<file path="src/rtl/motor_drive_controller.sv">
// motor_drive_controller: collision-driven reverse/pivot maneuver sequencer with dead-time-protected PWM drive
module motor_drive_controller #(
  parameter int unsigned DEAD_CYCLES = 5_000_000,
  parameter int unsigned REV_CYCLES  = 25_000_000,
  parameter int unsigned TURN_CYCLES = 20_000_000,
  parameter logic [7:0]  REV_DUTY    = 8'd128
) (
  input  logic       clk,
  input  logic       rst,
  input  logic       col_detect,
  input  logic [7:0] speed,
  output logic       pwm_l,
  output logic       pwm_r,
  output logic       dir_l,
  output logic       dir_r,
  output logic [1:0] state_out
);
  typedef enum logic [1:0] {FWD = 2'd0, DEAD = 2'd1, REV = 2'd2, TURN = 2'd3} state_t;
  state_t st, st_d;
  logic [2:0] nx, nx_d;
  logic [25:0] cnt, cnt_d;
  logic [7:0] pc, pc_d, dq, dq_d, sel;
  logic done, enter;
  always_comb begin
    st_d = st;
    nx_d = nx;
    done = 1'b0;
    case (st)
      FWD: if (!col_detect) begin
        st_d = DEAD;
        nx_d = {1'b0, REV};
      end
      DEAD: begin
        done = cnt == 26'(DEAD_CYCLES - 1);
        if (done) st_d = state_t'(nx[1:0]);
      end
      REV: begin
        done = cnt == 26'(REV_CYCLES - 1);
        if (done) begin
          st_d = DEAD;
          nx_d = {1'b0, TURN};
        end
      end
      default: begin
        done = cnt == 26'(TURN_CYCLES - 1);
        if (done && col_detect) begin
          st_d = DEAD;
          nx_d = {1'b0, FWD};
        end
      end
    endcase
    // only DEAD can lead to a driving state, so entering one is also the sole moment directions may change
    enter = st_d != st && st_d != DEAD;
    cnt_d = (done || st_d != st || st == FWD) ? '0 : cnt + 26'd1;
    sel = st_d == FWD ? speed : REV_DUTY;
    pc_d = enter ? 8'd0 : pc + 8'd1;
    dq_d = (enter || pc == 8'hff) ? sel : dq;
  end
  always_ff @(posedge clk or posedge rst) begin
    if (rst) begin
      st <= DEAD;
      nx <= {1'b0, FWD};
      cnt <= '0;
      pc <= '0;
      dq <= '0;
      pwm_l <= 1'b0;
      pwm_r <= 1'b0;
      dir_l <= 1'b1;
      dir_r <= 1'b1;
    end else begin
      st <= st_d;
      nx <= nx_d;
      cnt <= cnt_d;
      pc <= pc_d;
      dq <= dq_d;
      pwm_l <= st_d != DEAD && pc_d < dq_d;
      pwm_r <= st_d != DEAD && pc_d < dq_d;
      if (enter) begin
        dir_l <= st_d != REV;
        dir_r <= st_d == FWD;
      end
    end
  end
  assign state_out = st;
endmodule

</file>
<file path="config.mk">
export PLATFORM = ihp-sg13g2
export DESIGN_NAME = motor_drive_controller
export DESIGN_NICKNAME = d
export VERILOG_FILES = /design/src/rtl/motor_drive_controller.sv
export SDC_FILE = /design/constraint.sdc
export NUM_CORES = 1
export LEC_CHECK = 0
export BUFFER_PORTS_ARGS = -buffer_cell sg13g2_buf_2
export CAP_MARGIN = 20
export CORE_MARGIN = 17
export CORE_UTILIZATION = 50
export CTS_BUF_LIST = sg13g2_buf_16
export CTS_CLUSTER_DIAMETER = 50
export DETAILED_ROUTE_END_ITERATION = 6
export PLACE_DENSITY = 0.69
export SLEW_MARGIN = 20
export SYNTH_ARGS = -nofsm -noshare
export SYNTH_HDL_FRONTEND = slang
export SYNTH_SLANG_ARGS = --single-unit
export TNS_END_PERCENT = 30
</file>
<file path="constraint.sdc">
create_clock -name clk -period 5.6 [get_ports clk]
set_input_delay 0.84 -clock clk [delete_from_list [all_inputs] [get_ports clk]]
set_output_delay 0.84 -clock clk [all_outputs]
set_load 0.03 [all_outputs]
</file>
# Word level (Yosys, flattened, before mapping)

Cells that the tools add are included.

Memories: 0
Bits in registers: 49
RAM bits: 0
Latch bits: 0
Bits in read-only memories: 0

Equal/unequal tests: 11
Reductions and logical operators: 10
Mux-type cells: 14
Div/mod/pow operators: 0
Add/subtract/negate cells: 2
Multipliers: 0
Bitwise logic cells: 1
$lt $le $gt $ge: 1
Shift-type cells: 0

Operators by type and width:

| cell                                             | count |
|---|---|
| == test 26 x 25 -> 1 bit (second input constant) | 2 |
| adder 26 x 1 -> 26 bit (second input constant)   | 1 |
| == test 26 x 23 -> 1 bit (second input constant) | 1 |
| two-way mux 26 bit                               | 1 |
| two-way mux 8 bit                                | 3 |
| two-way mux 2 bit                                | 7 |
| one-hot mux 2 bit (3 select lines)               | 2 |
| adder 8 x 1 -> 8 bit (second input constant)     | 1 |
| == test 8 bit (second input constant)            | 1 |
| < comparator 8 bit                               | 1 |
| != test 2 bit (second input constant)            | 3 |
| zero test 2 bit                                  | 2 |
| AND reduction 4 bit                              | 1 |
| logical AND 1 bit                                | 3 |
| logical OR 1 bit                                 | 3 |
| one-hot mux 1 bit (3 select lines)               | 1 |
| nonzero test 3 bit                               | 1 |
| == test 2 x 1 -> 1 bit (second input constant)   | 1 |
| == test 2 bit (second input constant)            | 1 |
| != test 2 x 1 -> 1 bit (second input constant)   | 1 |
| != test 2 bit                                    | 1 |
| NOT 1 bit                                        | 1 |

# Depth between registers and ports, before layout

Gate-level depths: netlist of the first run.

Depth in word-level cells: 10
Gate-level depth with buffers: 13
Mapped depth without buffers: 10

# Least setup slack after synthesis of the first run

No wires, ideal clock.

Kind: input to register
Start point: input col_detect
End point: register pwm_r
Slack: 3.688 ns
Data arrival time: 1.783 ns
Required time: 5.471 ns
Setup time: 0.129 ns
Stages on the path: 10
Path through: o21ai_1 a21o_1 a221oi_1 buf_2 and2_1 buf_8 nor2b_1 or4_1 nand4_1 a22oi_1

Word-level cells in the longest chain between the ends: 9
Elaborated cells on any way between the ends: 14

Ends and longest elaborated chain:

| item                                                           | RTL line | source |
|---|---|---|
| from (decl)                                                    | 10       | `input logic col_detect,` |
| logical AND 1 bit                                              | 46       | `if (done && col_detect) begin` |
| two-way mux 2 bit                                              | 46       |  |
| one-hot mux 2 bit (3 select lines) *                           | 28       | `case (st)` |
| != test 2 bit / != test 2 x 1 -> 1 bit (equally long branches) | 53, 77   |  |
| logical AND 1 bit                                              | 53       | `enter = st_d != st && st_d != DEAD;` |
| logical OR 1 bit                                               | 57       | `dq_d = (enter \|\| pc == 8'hff) ? sel : dq;` |
| two-way mux 8 bit                                              | 57       |  |
| < comparator 8 bit                                             | 77       | `pwm_r <= st_d != DEAD && pc_d < dq_d;` |
| logical AND 1 bit *                                            | 77       |  |
| to (signal assigned)                                           | 77       |  |
| to (decl)                                                      | 13       | `output logic pwm_r,` |

Mark *: on every way between the ends. The rest lies on a longest branch, timed or not.
A chain may end at the register's enable or synchronous reset.

# Worst setup path after layout of the first run

Start point: register cnt[0]
End point: register pwm_r

Word-level cells in the longest chain between the ends: 10
Elaborated cells on any way between the ends: 18

Ends and longest elaborated chain:

| item                                                           | RTL line | source |
|---|---|---|
| from (decl)                                                    | 21       | `logic [25:0] cnt, cnt_d;` |
| from (signal assigned)                                         | 73       | `cnt <= cnt_d;` |
| == test 26 x 25 -> 1 bit                                       | 45       | `done = cnt == 26'(TURN_CYCLES - 1);` |
| logical AND 1 bit                                              | 46       |  |
| two-way mux 2 bit                                              | 46       |  |
| one-hot mux 2 bit (3 select lines) *                           | 28       |  |
| != test 2 bit / != test 2 x 1 -> 1 bit (equally long branches) | 53, 77   |  |
| logical AND 1 bit                                              | 53       |  |
| logical OR 1 bit                                               | 57       |  |
| two-way mux 8 bit                                              | 57       |  |
| < comparator 8 bit                                             | 77       |  |
| logical AND 1 bit *                                            | 77       |  |

Marks and branches as above.

==> results of run 1 <==
==> kinds of logic after synthesis <==
kind of cell    count (synthesis)  share of synthesized area [%]
buf+inv                        35                           4.62
flops                          49                           48.1
xor+xnor                       31                           9.03
simple gates                  145                           26.7
compound gates                 52                           11.5
==> cells in the mapped netlist, types with 5 or more instances <==
master	number	area, um2
sg13g2_a21o_1	15	191
sg13g2_a21oi_1	9	81.6
sg13g2_a221oi_1	5	72.6
sg13g2_a22oi_1	9	97.6
sg13g2_and2_1	11	99.8
sg13g2_buf_1	6	43.5
sg13g2_dfrbpq_1	49	2400
sg13g2_inv_1	25	136
sg13g2_nand2_1	26	189
sg13g2_nand2b_1	9	81.6
sg13g2_nand3_1	10	90.7
sg13g2_nand4_1	11	120
sg13g2_nor2_1	37	269
sg13g2_nor2b_1	6	54.4
sg13g2_nor4_1	10	109
sg13g2_o21ai_1	13	118
sg13g2_xnor2_1	14	203
sg13g2_xor2_1	17	247
==> per-stage QoR <==
stage	cells	area, um2
2_1_floorplan	312	4990
6_report	348	5580
4_1_cts	348	5580
5_1_grt	348	5580
3_3_place_gp	332	5140
3_5_place_dp	332	5140
==> layer usage <==
layer / wire length, um / track usage, %
Metal5: 0 / 0
Metal4: 165 / 0
Metal3: 3890 / 11.7
Metal2: 3910 / 14.5
==> layout by cell type, fill, tap and decap left out, types with 2 or more instances in the layout <==
master / n
sg13g2_a21o_1: 15
sg13g2_a21oi_1: 9
sg13g2_a221oi_1: 5
sg13g2_a22oi_1: 9
sg13g2_and2_1: 11
sg13g2_and3_1: 2
sg13g2_and4_1: 4
sg13g2_buf_1: 14
sg13g2_buf_16: 9
sg13g2_buf_2: 16
sg13g2_dfrbpq_1: 49
sg13g2_inv_1: 32
sg13g2_nand2_1: 26
sg13g2_nand2b_1: 9
sg13g2_nand3_1: 10
sg13g2_nand3b_1: 4
sg13g2_nand4_1: 11
sg13g2_nor2_1: 37
sg13g2_nor2b_1: 6
sg13g2_nor3_1: 3
sg13g2_nor4_1: 10
sg13g2_o21ai_1: 13
sg13g2_or2_1: 2
sg13g2_or3_1: 4
sg13g2_xnor2_1: 14
sg13g2_xor2_1: 17
==> cell type report <==
cell class | instances | area, um2 | area share, %
sequential | 49 | 2400 | 43.0
timing repair buffer | 30 | 247 | 4.42
clock inverter | 7 | 38.1 | 0.682
inverter | 25 | 136 | 2.44
multi-input combinational | 228 | 2360 | 42.2
clock buffer | 9 | 408 | 7.31
==> state kept, by name, summed over array words and instances, names as in the netlist <==
signal and flops:
cnt 26, dir_l 1, dir_r 1, dq 8, nx 2, pc 8
pwm_r 1, state_out 2
==> worst min-delay path, stage by stage (launching register included) <==
cell and delay, ps:
sg13g2_dfrbpq_1 160, sg13g2_inv_1 40, sg13g2_o21ai_1 60
==> power breakdown <==
group | switching [W] | total [W] | internal (W)
Clock | 0.000108 | 0.000345 | 0.000237
Combinational | 0.00000627 | 0.00000939 | 0.00000309
Sequential | 0 | 0.000462 | 0.000462
Total | 0.000114 | 0.000817 | 0.000703
==> final timing paths <==
kind                       startpoint      end  slack (ps)  depth (start not counted)
min                             dir_r    dir_r         300                          2
max reg2reg                    cnt[0]    pwm_r        3380                         11
min in group asynchronous         rst    dq[2]         900                          2
min reg2reg                     dir_r    dir_r         300                          2
max in group asynchronous         rst  cnt[18]        3930                          5
max                            cnt[0]    pwm_r        3380                         11
==> impl_metrics.prom, run 1 <==
# TYPE chip_impl_metric gauge
chip_impl_info{name="worst-setup-path-type",value="reg -> reg"} 1
chip_impl_metric{name="timing.hold.ws",unit="ps"} 300
chip_impl_metric{name="antenna_found_initial",unit=""} 0
chip_impl_metric{name="fin_total_pwr",unit="W"} 0.000817
chip_impl_info{name="cpLargestDelayFamily",value="simple AND/OR/NAND/NOR gates"} 1
chip_impl_metric{name="achievable-frequency",unit="GHz"} 0.450
chip_impl_metric{name="drtPass1Iterations",unit=""} 4
chip_impl_metric{name="total_leakage_power",unit="nW"} 271
chip_impl_metric{name="worst-path-max-fanout",unit=""} 8
chip_impl_metric{name="synthesis.yosys.warnings",unit=""} 1
chip_impl_metric{name="die_w",unit="um"} 134
chip_impl_metric{name="diodes",unit=""} 0
chip_impl_metric{name="dr.first_iter.drc_count",unit=""} 110
chip_impl_metric{name="via_per_inst",unit=""} 6.39
chip_impl_metric{name="synth_fp_nets",unit=""} 323
chip_impl_metric{name="detail_route.wirelength",unit="mm"} 7.96
chip_impl_info{name="rsz0062_at_grt",value="no"} 1
chip_impl_metric{name="cts_setup_buffers",unit=""} 0
chip_impl_metric{name="post_drt_wl_per_cell",unit="um"} 22.9
chip_impl_metric{name="worst_slew_margin_rel",unit="%"} 84.8
chip_impl_metric{name="buffer_ports.inserted",unit=""} 16
chip_impl_metric{name="grt_usage",unit="%"} 6.47
chip_impl_metric{name="cts_inserted_buffers",unit=""} 9
chip_impl_metric{name="vdd_drop_max",unit="uV"} 1370
chip_impl_metric{name="place.gp.congestion",unit=""} 0.448
chip_impl_metric{name="well_tap_count",unit=""} 0
chip_impl_metric{name="clk_path_buf_depth",unit=""} 2
chip_impl_info{name="cell_by_cell_listing_of_the_critical_path",value="nand4_1 -> or2_1 -> nor4_2 -> nand2_2 -> a221oi_1 -> buf_1 -> and2_1 -> nor2b_1 -> or4_1 -> nand4_1 -> a22oi_1"} 1
chip_impl_metric{name="cts_repair_resize_count",unit=""} 0
chip_impl_metric{name="post-route-drc-count",unit=""} 0
chip_impl_metric{name="hpwlAfterDp",unit="mm"} 5.99
chip_impl_info{name="critical-path-top-cell-by-count",value="sg13g2_nand4_1"} 1
chip_impl_metric{name="fill_cell_total_of_the_finished_layout",unit=""} 491
chip_impl_metric{name="dp_worst_setup_slack",unit="ps"} 3390
chip_impl_metric{name="initial_utilization",unit="%"} 53.1
chip_impl_metric{name="timing_hold_violations_final",unit=""} 0
chip_impl_metric{name="worst_ep_required_time",unit="ps"} 5630
chip_impl_metric{name="post_synth_instance_area",unit="um2"} 4990
chip_impl_metric{name="route.vias.total",unit=""} 2223
chip_impl_info{name="critPathCaptureType",value="register"} 1
chip_impl_metric{name="largest_clock_skew_in_the_final_design",unit="ps"} 5.93
chip_impl_info{name="cpMaxStageDelayCell",value="sg13g2_nor4_2"} 1
chip_impl_metric{name="layout_setup_ws",unit="ps"} 3380
chip_impl_metric{name="clock_sink_count",unit=""} 49
chip_impl_metric{name="fraction_of_final_layout_cells_with_drive_strength_greater_than_1",unit="%"} 8.91
chip_impl_metric{name="htree_levels",unit=""} 3
chip_impl_metric{name="placement_rows",unit=""} 25
chip_impl_metric{name="timing_worst_slew_pin_value",unit="ps"} 380
chip_impl_metric{name="syn_avg_cell_area",unit="um2"} 16.0
chip_impl_info{name="cts_tree",value="built"} 1
chip_impl_metric{name="cap_violations",unit=""} 0
chip_impl_metric{name="slew_violations",unit=""} 0
chip_impl_metric{name="crit_arrival",unit="ps"} 2260
chip_impl_metric{name="die-area",unit="um2"} 17900
chip_impl_metric{name="pins_over_their_fanout_limit",unit=""} 0
chip_impl_metric{name="grt_first_pass_wirelength",unit="mm"} 13.1
chip_impl_metric{name="netlist-cell-type-count",unit=""} 33
chip_impl_metric{name="ys_seq_area_share",unit="%"} 48.1
chip_impl_info{name="worst_setup_path_start_kind",value="register"} 1
chip_impl_metric{name="worst_setup_hold_path_clk_slew",unit="ps"} 20
chip_impl_metric{name="syn2layout_area_growth",unit="%"} 12.0
chip_impl_metric{name="synth.ff_latch_count",unit=""} 49
chip_impl_info{name="worst_min_delay_path_class",value="reg -> reg"} 1
chip_impl_metric{name="holdBufCountCts",unit=""} 0
chip_impl_metric{name="cp.buffers_inverters",unit=""} 1
chip_impl_info{name="synth-main-ff-cell",value="sg13g2_dfrbpq_1"} 1
chip_impl_metric{name="fin_util",unit="%"} 59.5
chip_impl_info{name="status",value="complete, no violations"} 1
chip_impl_metric{name="fin_nets",unit=""} 354
chip_impl_metric{name="finalCritPeriodShare",unit="%"} 39.7
chip_impl_metric{name="clk_latency",unit="ps"} 170
chip_impl_metric{name="setup_tns",unit="ps"} 0
chip_impl_metric{name="setup_viol",unit=""} 0
chip_impl_metric{name="syn_inst",unit=""} 312
chip_impl_metric{name="grt_pass1_vias",unit=""} 2343
chip_impl_metric{name="timing.final.crit_period",unit="ps"} 2220
chip_impl_metric{name="grt_start_max_net_pins",unit=""} 9
chip_impl_info{name="cts.root.buffer_cell",value="sg13g2_buf_16"} 1
chip_impl_metric{name="critical-path-max-stage-delay",unit="ps"} 350
chip_impl_metric{name="pin_count",unit=""} 17
chip_impl_metric{name="design.core.area",unit="um2"} 9390
chip_impl_metric{name="chipHeight",unit="um"} 134
chip_impl_metric{name="antenna_left",unit=""} 0
chip_impl_metric{name="grt_overflow_total",unit=""} 0
chip_impl_metric{name="power-per-cell-area",unit="nW/um2"} 146
No activity file was read; power rests on OpenSTA's default activity.
==> run 2, diff against run 1 <==
==> constraint.sdc (replaced) <==
create_clock -name clk -period 2.2 [get_ports clk]
set_input_delay 0.33 -clock clk [delete_from_list [all_inputs] [get_ports clk]]
set_output_delay 0.33 -clock clk [all_outputs]
set_load 0.03 [all_outputs]
==> run 2 against run 1 <==
First-iteration DRC count grew 9.1%. Critical path type unchanged. Clock skew decreased by 1.3 ps. Sequential power grew to 2.6 times the previous value. Clock power rose to 2.5 times the previous value. Largest power group unchanged.
==> impl_metrics.prom, run 2 (same netlist as run 1, synthesis figures left out) <==
# TYPE chip_impl_metric gauge
chip_impl_info{name="status",value="complete, no violations"} 1
chip_impl_metric{name="route.vias.total",unit=""} 2276
chip_impl_metric{name="cts_repair_resize_count",unit=""} 0
chip_impl_metric{name="layoutNonFillerInstCount",unit=""} 357
chip_impl_info{name="min-delay-start",value="dir_l"} 1
chip_impl_metric{name="htree_levels",unit=""} 3
chip_impl_metric{name="cap_violations",unit=""} 0
chip_impl_metric{name="grt_start_max_net_pins",unit=""} 9
chip_impl_metric{name="clock_sink_count",unit=""} 49
chip_impl_metric{name="post-route-drc-count",unit=""} 0
chip_impl_metric{name="hpwlAfterDp",unit="mm"} 6.29
chip_impl_metric{name="critical-path-max-stage-delay",unit="ps"} 230
chip_impl_metric{name="globalRoutemetal3Util",unit="%"} 12.0
chip_impl_metric{name="worst_setup_hold_path_clk_slew",unit="ps"} 20
chip_impl_metric{name="detail_route.wirelength",unit="mm"} 8.34
chip_impl_metric{name="antenna_left",unit=""} 0
chip_impl_info{name="cts_tree",value="built"} 1
chip_impl_metric{name="fin_nets",unit=""} 363
chip_impl_info{name="rsz0062_at_grt",value="no"} 1
chip_impl_metric{name="total_leakage_power",unit="nW"} 267
chip_impl_metric{name="clk_path_buf_depth",unit=""} 2
chip_impl_metric{name="grt_metal2_usage",unit="%"} 16.3
chip_impl_metric{name="timing.hold.ws",unit="ps"} 304
chip_impl_metric{name="setup_viol",unit=""} 0
chip_impl_metric{name="via_per_inst",unit=""} 6.38
chip_impl_metric{name="layout_setup_ws",unit="ps"} 136
chip_impl_info{name="worst_min_delay_path_class",value="reg -> reg"} 1
chip_impl_metric{name="grt_first_pass_wirelength",unit="mm"} 14.0
chip_impl_metric{name="timing_hold_violations_final",unit=""} 0
chip_impl_metric{name="place.gp.congestion",unit=""} 0.443
chip_impl_metric{name="well_tap_count",unit=""} 0
chip_impl_metric{name="placement_rows",unit=""} 25
chip_impl_info{name="critPathCaptureType",value="register"} 1
chip_impl_metric{name="routed-wl-metal3",unit="mm"} 4.02
chip_impl_metric{name="largest_clock_skew_in_the_final_design",unit="ps"} 4.66
chip_impl_metric{name="crit_arrival",unit="ps"} 2100
chip_impl_metric{name="achievable-frequency",unit="GHz"} 0.484
chip_impl_metric{name="drtPass1Iterations",unit=""} 4
chip_impl_metric{name="pins_over_their_fanout_limit",unit=""} 0
chip_impl_metric{name="wl_metal2",unit="mm"} 4.16
chip_impl_metric{name="setup_tns",unit="ps"} 0
chip_impl_metric{name="pin_count",unit=""} 17
chip_impl_metric{name="dp_cells",unit=""} 340
chip_impl_metric{name="holdBufCountCts",unit=""} 0
chip_impl_metric{name="design.core.area",unit="um2"} 9390
chip_impl_info{name="cts.root.buffer_cell",value="sg13g2_buf_16"} 1
chip_impl_info{name="top_regs",value="cnt: 26 flops, dq: 8 flops, pc: 8 flops"} 1
chip_impl_metric{name="cts_setup_buffers",unit=""} 0
chip_impl_metric{name="grt_pass1_vias",unit=""} 2364
chip_impl_metric{name="worst-path-max-fanout",unit=""} 8
chip_impl_metric{name="worst_ep_required_time",unit="ps"} 2230
chip_impl_metric{name="fraction_of_final_layout_cells_with_drive_strength_greater_than_1",unit="%"} 8.96
chip_impl_metric{name="grt_overflow_total",unit=""} 0
chip_impl_metric{name="chipHeight",unit="um"} 134
chip_impl_metric{name="largest_reg_flops",unit=""} 26
chip_impl_info{name="layout.cells.most_common",value="sg13g2_dfrbpq_1"} 1
chip_impl_info{name="worst-setup-path-type",value="reg -> reg"} 1
chip_impl_metric{name="route.metal4.wl",unit="um"} 134
chip_impl_metric{name="slew_violations",unit=""} 0
chip_impl_info{name="critical-path-top-cell-by-count",value="sg13g2_nand4_1"} 1
chip_impl_metric{name="syn2layout_area_growth",unit="%"} 13.4
chip_impl_info{name="start_point_of_the_critical_path",value="cnt[0]"} 1
chip_impl_metric{name="dr.first_iter.drc_count",unit=""} 120
chip_impl_metric{name="power-per-cell-area",unit="nW/um2"} 367
chip_impl_metric{name="grtUsagemetal4",unit="%"} 0
chip_impl_metric{name="dp_worst_setup_slack",unit="ps"} 205
chip_impl_info{name="worst_setup_path_start_kind",value="register"} 1
chip_impl_info{name="cpMaxStageDelayCell",value="sg13g2_dfrbpq_1"} 1
chip_impl_metric{name="finalCritPeriodShare",unit="%"} 93.8
chip_impl_metric{name="cts_inserted_buffers",unit=""} 9
chip_impl_metric{name="worst_slew_margin_rel",unit="%"} 87.7
chip_impl_info{name="registers.top_by_ff_count",value="cnt"} 1
chip_impl_metric{name="grt_usage",unit="%"} 6.96
chip_impl_metric{name="diodes",unit=""} 0
chip_impl_metric{name="timing.final.crit_period",unit="ps"} 2060
chip_impl_metric{name="vdd_drop_max",unit="uV"} 5240
chip_impl_info{name="cell_by_cell_listing_of_the_critical_path",value="nand4_1 -> or3_1 -> nor4_1 -> a221oi_1 -> a221oi_1 -> buf_1 -> a21o_1 -> nand4_1 -> nand4_1 -> nand4_1 -> a22oi_1"} 1
chip_impl_metric{name="buffer_ports.inserted",unit=""} 16
chip_impl_metric{name="die-area",unit="um2"} 17900
chip_impl_metric{name="clk_latency",unit="ps"} 160
chip_impl_metric{name="die_w",unit="um"} 134
chip_impl_metric{name="antenna_found_initial",unit=""} 0
chip_impl_info{name="final_cell_mix",value="sg13g2_dfrbpq_1, sg13g2_nor2_1, sg13g2_inv_1"} 1
chip_impl_info{name="grt_most_used_layer",value="Metal2"} 1
chip_impl_info{name="r2r_start",value="cnt[0]"} 1
chip_impl_metric{name="post_drt_wl_per_cell",unit="um"} 23.4
chip_impl_metric{name="timing_worst_slew_pin_value",unit="ps"} 308
chip_impl_metric{name="initial_utilization",unit="%"} 53.1
run 2: changes by cell type in the layout (fill, tap and decap cells not counted):
| cell | previous run | this run |
|---|---|---|
| sg13g2_buf_2 | 16 | 17 |
| sg13g2_buf_1 | 14 | 22 |
run 2: path summary, 6_finish.rpt:
kind,endpoint,slack (ps),depth (start not counted)
setup / recovery,pwm_r,140,11
hold / removal,dir_l,300,2
setup reg to reg,pwm_r,140,11
hold reg to reg,dir_l,300,2
max in group asynchronous,cnt[23],1150,5
min in group asynchronous,dq[0],470,2
run 2: area by class of cell:
type,instances,area (um2)
Fill cell,480,3740
Inverter,25,136
Clock buffer,9,408
Clock inverter,7,38.1
Sequential cell,49,2400
Timing Repair Buffer,39,314
Multi-Input combinational cell,228,2360
run 2: metrics by stage:
stage | total power, W | util, % | instance area [um2]
2_1_floorplan | 0.00120 | - | 4990
3_3_place_gp | 0.00121 | 55.4 | 5200
3_5_place_dp | 0.00121 | 55.4 | 5200
4_1_cts | 0.00208 | 60.1 | 5640
5_1_grt | 0.00212 | 60.2 | 5650
6_report | 0.00207 | 60.2 | 5650
run 2: metal layers:
layer / vias up / share of wire (%)
Metal1: 1191 / -
Metal2: 1045 / 50
Metal3: 34 / 48
Metal4: 6 / 1.6
Metal5: - / 0.20
run 2: worst max-delay path, delay by kind of cell, from the launching register on:
family | cells | cell delay, ps
AND/OR/NAND/NOR | 6 | 930
AO/OA/AOI/OAI | 4 | 560
flip-flops | 1 | 230
buffers and inverters | 1 | 200
run 2: report_power, final:
part | internal, W | switching, W | total [W]
Sequential | 0.00118 | 0 | 0.00118
Combinational | 0.00000832 | 0.0000163 | 0.0000246
Clock | 0.000604 | 0.000268 | 0.000871
==> run 3, diff against run 2 <==
--- a/config.mk
+++ b/config.mk
@@ -7,11 +7,12 @@
 export LEC_CHECK = 0
 export BUFFER_PORTS_ARGS = -buffer_cell sg13g2_buf_2
 export CAP_MARGIN = 20
-export CORE_MARGIN = 17
+export CORE_MARGIN = 24
 export CORE_UTILIZATION = 50
 export CTS_BUF_LIST = sg13g2_buf_16
 export CTS_CLUSTER_DIAMETER = 50
 export DETAILED_ROUTE_END_ITERATION = 6
+export GPL_TIMING_DRIVEN = 0
 export PLACE_DENSITY = 0.69
 export SLEW_MARGIN = 20
 export SYNTH_ARGS = -nofsm -noshare
==> run 3 against run 2 <==
Critical path type unchanged. First-iteration DRC count up 13%. Final cell count up 2.8%. Non-clock buffer count up 10. Register-to-register slack better by 20 ps. Count of clock-buffer cells in the layout unchanged. Combinational power about the same. Flip-flop and latch count unchanged. Clock skew about the same. Design area up 2.2%. Hold slack worse by 1.1 ps. Sequential power about the same.
==> impl_metrics.prom, run 3 (same netlist as run 1, synthesis figures left out) <==
# TYPE chip_impl_metric gauge
chip_impl_metric{name="grt_usage",unit="%"} 6.08
chip_impl_metric{name="place.gp.congestion",unit=""} 0.507
chip_impl_metric{name="dp_cells",unit=""} 342
chip_impl_metric{name="worst_ep_required_time",unit="ps"} 2230
chip_impl_metric{name="achievable-frequency",unit="GHz"} 0.489
chip_impl_metric{name="hpwlAfterDp",unit="mm"} 6.63
chip_impl_metric{name="setup_viol",unit=""} 0
chip_impl_info{name="registers.top_by_ff_count",value="cnt"} 1
chip_impl_metric{name="route.vias.total",unit=""} 2349
chip_impl_info{name="worst-setup-path-type",value="reg -> reg"} 1
chip_impl_metric{name="vdd_drop_max",unit="uV"} 4120
chip_impl_info{name="top_regs",value="cnt: 26 flops, dq: 8 flops, pc: 8 flops"} 1
chip_impl_metric{name="drtPass1Iterations",unit=""} 4
chip_impl_metric{name="dr.first_iter.drc_count",unit=""} 136
chip_impl_metric{name="largest_clock_skew_in_the_final_design",unit="ps"} 4.22
chip_impl_metric{name="timing_worst_slew_pin_value",unit="ps"} 261
chip_impl_metric{name="fin_nets",unit=""} 373
chip_impl_metric{name="finalCritPeriodShare",unit="%"} 93.0
chip_impl_metric{name="initial_utilization",unit="%"} 52.8
chip_impl_metric{name="htree_levels",unit=""} 3
chip_impl_metric{name="worst-path-max-fanout",unit=""} 8
chip_impl_info{name="worst_min_delay_path_class",value="reg -> reg"} 1
chip_impl_metric{name="total_leakage_power",unit="nW"} 261
chip_impl_metric{name="die-area",unit="um2"} 21900
chip_impl_metric{name="largest_reg_flops",unit=""} 26
chip_impl_metric{name="grt_overflow_total",unit=""} 0
chip_impl_metric{name="slew_violations",unit=""} 0
chip_impl_metric{name="globalRoutemetal3Util",unit="%"} 10.4
chip_impl_metric{name="via_per_inst",unit=""} 6.40
chip_impl_metric{name="pins_over_their_fanout_limit",unit=""} 0
chip_impl_metric{name="post_drt_wl_per_cell",unit="um"} 24.5
chip_impl_metric{name="timing.final.crit_period",unit="ps"} 2050
chip_impl_metric{name="grtUsagemetal4",unit="%"} 0.0632
chip_impl_metric{name="detail_route.wirelength",unit="mm"} 9.00
chip_impl_metric{name="power-per-cell-area",unit="nW/um2"} 360
chip_impl_metric{name="setup_tns",unit="ps"} 0
chip_impl_metric{name="clock_sink_count",unit=""} 49
chip_impl_metric{name="grt_start_max_net_pins",unit=""} 9
chip_impl_metric{name="worst_setup_hold_path_clk_slew",unit="ps"} 20
chip_impl_metric{name="crit_arrival",unit="ps"} 2080
chip_impl_info{name="cpLargestDelayFamily",value="simple AND/OR/NAND/NOR gates"} 1
chip_impl_metric{name="fraction_of_final_layout_cells_with_drive_strength_greater_than_1",unit="%"} 11.7
chip_impl_metric{name="timing.hold.ws",unit="ps"} 303
chip_impl_info{name="worst_setup_path_start_kind",value="register"} 1
chip_impl_metric{name="well_tap_count",unit=""} 0
chip_impl_info{name="critPathCaptureType",value="register"} 1
chip_impl_metric{name="clk_path_buf_depth",unit=""} 2
chip_impl_metric{name="post-route-drc-count",unit=""} 0
chip_impl_metric{name="cp.buffers_inverters",unit=""} 4
chip_impl_metric{name="grt_metal2_usage",unit="%"} 14.2
chip_impl_metric{name="cap_violations",unit=""} 0
chip_impl_metric{name="cts_inserted_buffers",unit=""} 9
chip_impl_metric{name="antenna_left",unit=""} 0
chip_impl_info{name="cpMaxStageDelayCell",value="sg13g2_dfrbpq_1"} 1
chip_impl_metric{name="critical-path-max-stage-delay",unit="ps"} 230
chip_impl_info{name="cell_by_cell_listing_of_the_critical_path",value="nand4_1 -> buf_1 -> or3_1 -> nor4_2 -> a221oi_1 -> a221oi_1 -> buf_2 -> buf_2 -> and2_1 -> buf_8 -> nor2b_1 -> or4_1 -> nand4_1 -> a22oi_1"} 1
chip_impl_metric{name="worst_slew_margin_rel",unit="%"} 89.6
chip_impl_metric{name="fin_util",unit="%"} 61.3
chip_impl_metric{name="holdBufCountCts",unit=""} 0
chip_impl_metric{name="diodes",unit=""} 0
chip_impl_metric{name="design.core.area",unit="um2"} 9430
chip_impl_metric{name="buffer_ports.inserted",unit=""} 16
chip_impl_metric{name="placement_rows",unit=""} 25
chip_impl_metric{name="grt_pass1_vias",unit=""} 2472
chip_impl_metric{name="timing_hold_violations_final",unit=""} 0
chip_impl_metric{name="fill_cell_total_of_the_finished_layout",unit=""} 497
chip_impl_info{name="grt_most_used_layer",value="Metal2"} 1
chip_impl_metric{name="fin_total_pwr",unit="W"} 0.00208
chip_impl_info{name="cts_tree",value="built"} 1
chip_impl_metric{name="grt_first_pass_wirelength",unit="mm"} 15.3
chip_impl_metric{name="layoutNonFillerInstCount",unit=""} 367
chip_impl_metric{name="pin_count",unit=""} 17
chip_impl_metric{name="antenna_found_initial",unit=""} 0
chip_impl_metric{name="syn2layout_area_growth",unit="%"} 15.9
chip_impl_metric{name="clk_latency",unit="ps"} 160
chip_impl_metric{name="chipHeight",unit="um"} 148
chip_impl_metric{name="die_w",unit="um"} 148
chip_impl_info{name="cts.root.buffer_cell",value="sg13g2_buf_16"} 1
chip_impl_info{name="layout.cells.most_common",value="sg13g2_dfrbpq_1"} 1
chip_impl_info{name="final_cell_mix",value="sg13g2_dfrbpq_1, sg13g2_nor2_1, sg13g2_inv_1"} 1
chip_impl_info{name="status",value="complete, no violations"} 1
[run 3: worst reg2reg max path: cells and delay by family, from the launching register on]
kind / cells / stage delay, ps
AND/OR/NAND/NOR: 7 / 900
flip-flops: 1 / 230
AO/OA/AOI/OAI: 3 / 350
buffers and inverters: 4 / 440
[run 3: layer usage]
metal	up-vias	part of all wire, %	wire length, um
Metal3	43	48	4340
Metal1	1214	-	-
Metal2	1090	49	4450
Metal5	-	0.089	8
Metal4	2	2.2	201
[run 3: report_power, final]
| part | total [W] | switching, W | internal (W) |
|---|---|---|---|
| registers | 0.00118 | 0 | 0.00118 |
| logic | 0.0000247 | 0.0000165 | 0.00000813 |
| clock network | 0.000878 | 0.000274 | 0.000604 |
| total | 0.00208 | 0.000291 | 0.00179 |
[run 3: final cells by class]
type                       instances  area, um2  share of cell area [%]
multi-input combinational        228       2370                    41.1
buffer                            10       94.3                    1.63
clock inverter                     7       38.1                   0.659
clock buffer                       9        408                    7.06
inverter                          25        136                    2.35
timing repair buffer              39        328                    5.68
sequential                        49       2400                    41.5
[run 3: worst paths after layout]
check / from / end / slack (ps) / cells after the start
worst max-delay path: cnt[2] / pwm_r / 150 / 14
worst min-delay path: dir_r / dir_r / 300 / 2
worst max register to register: cnt[2] / pwm_r / 150 / 14
worst min register to register: dir_r / dir_r / 300 / 2
max in group asynchronous: rst / cnt[12] / 1080 / 5
min in group asynchronous: rst / pc[3] / 540 / 3
[run 3: repair_timing]
| action | CTS | global route |
|---|---|---|
| pin swaps | 2 | 4 |
| endpoints found under the setup margin | 1 | 2 |
| setup buffers | 3 | 6 |
| resized for setup | 1 | 5 |
| endpoints found under the hold margin | 0 | 0 |
[run 3: metrics by stage]
stage	setup slack, ps	instance area [um2]
after global placement	43.0	5130
final	155	5780
after global routing	-34.1	5780
after detailed placement	-90.6	5230
after CTS	53.4	5710
after floorplan	323	4990
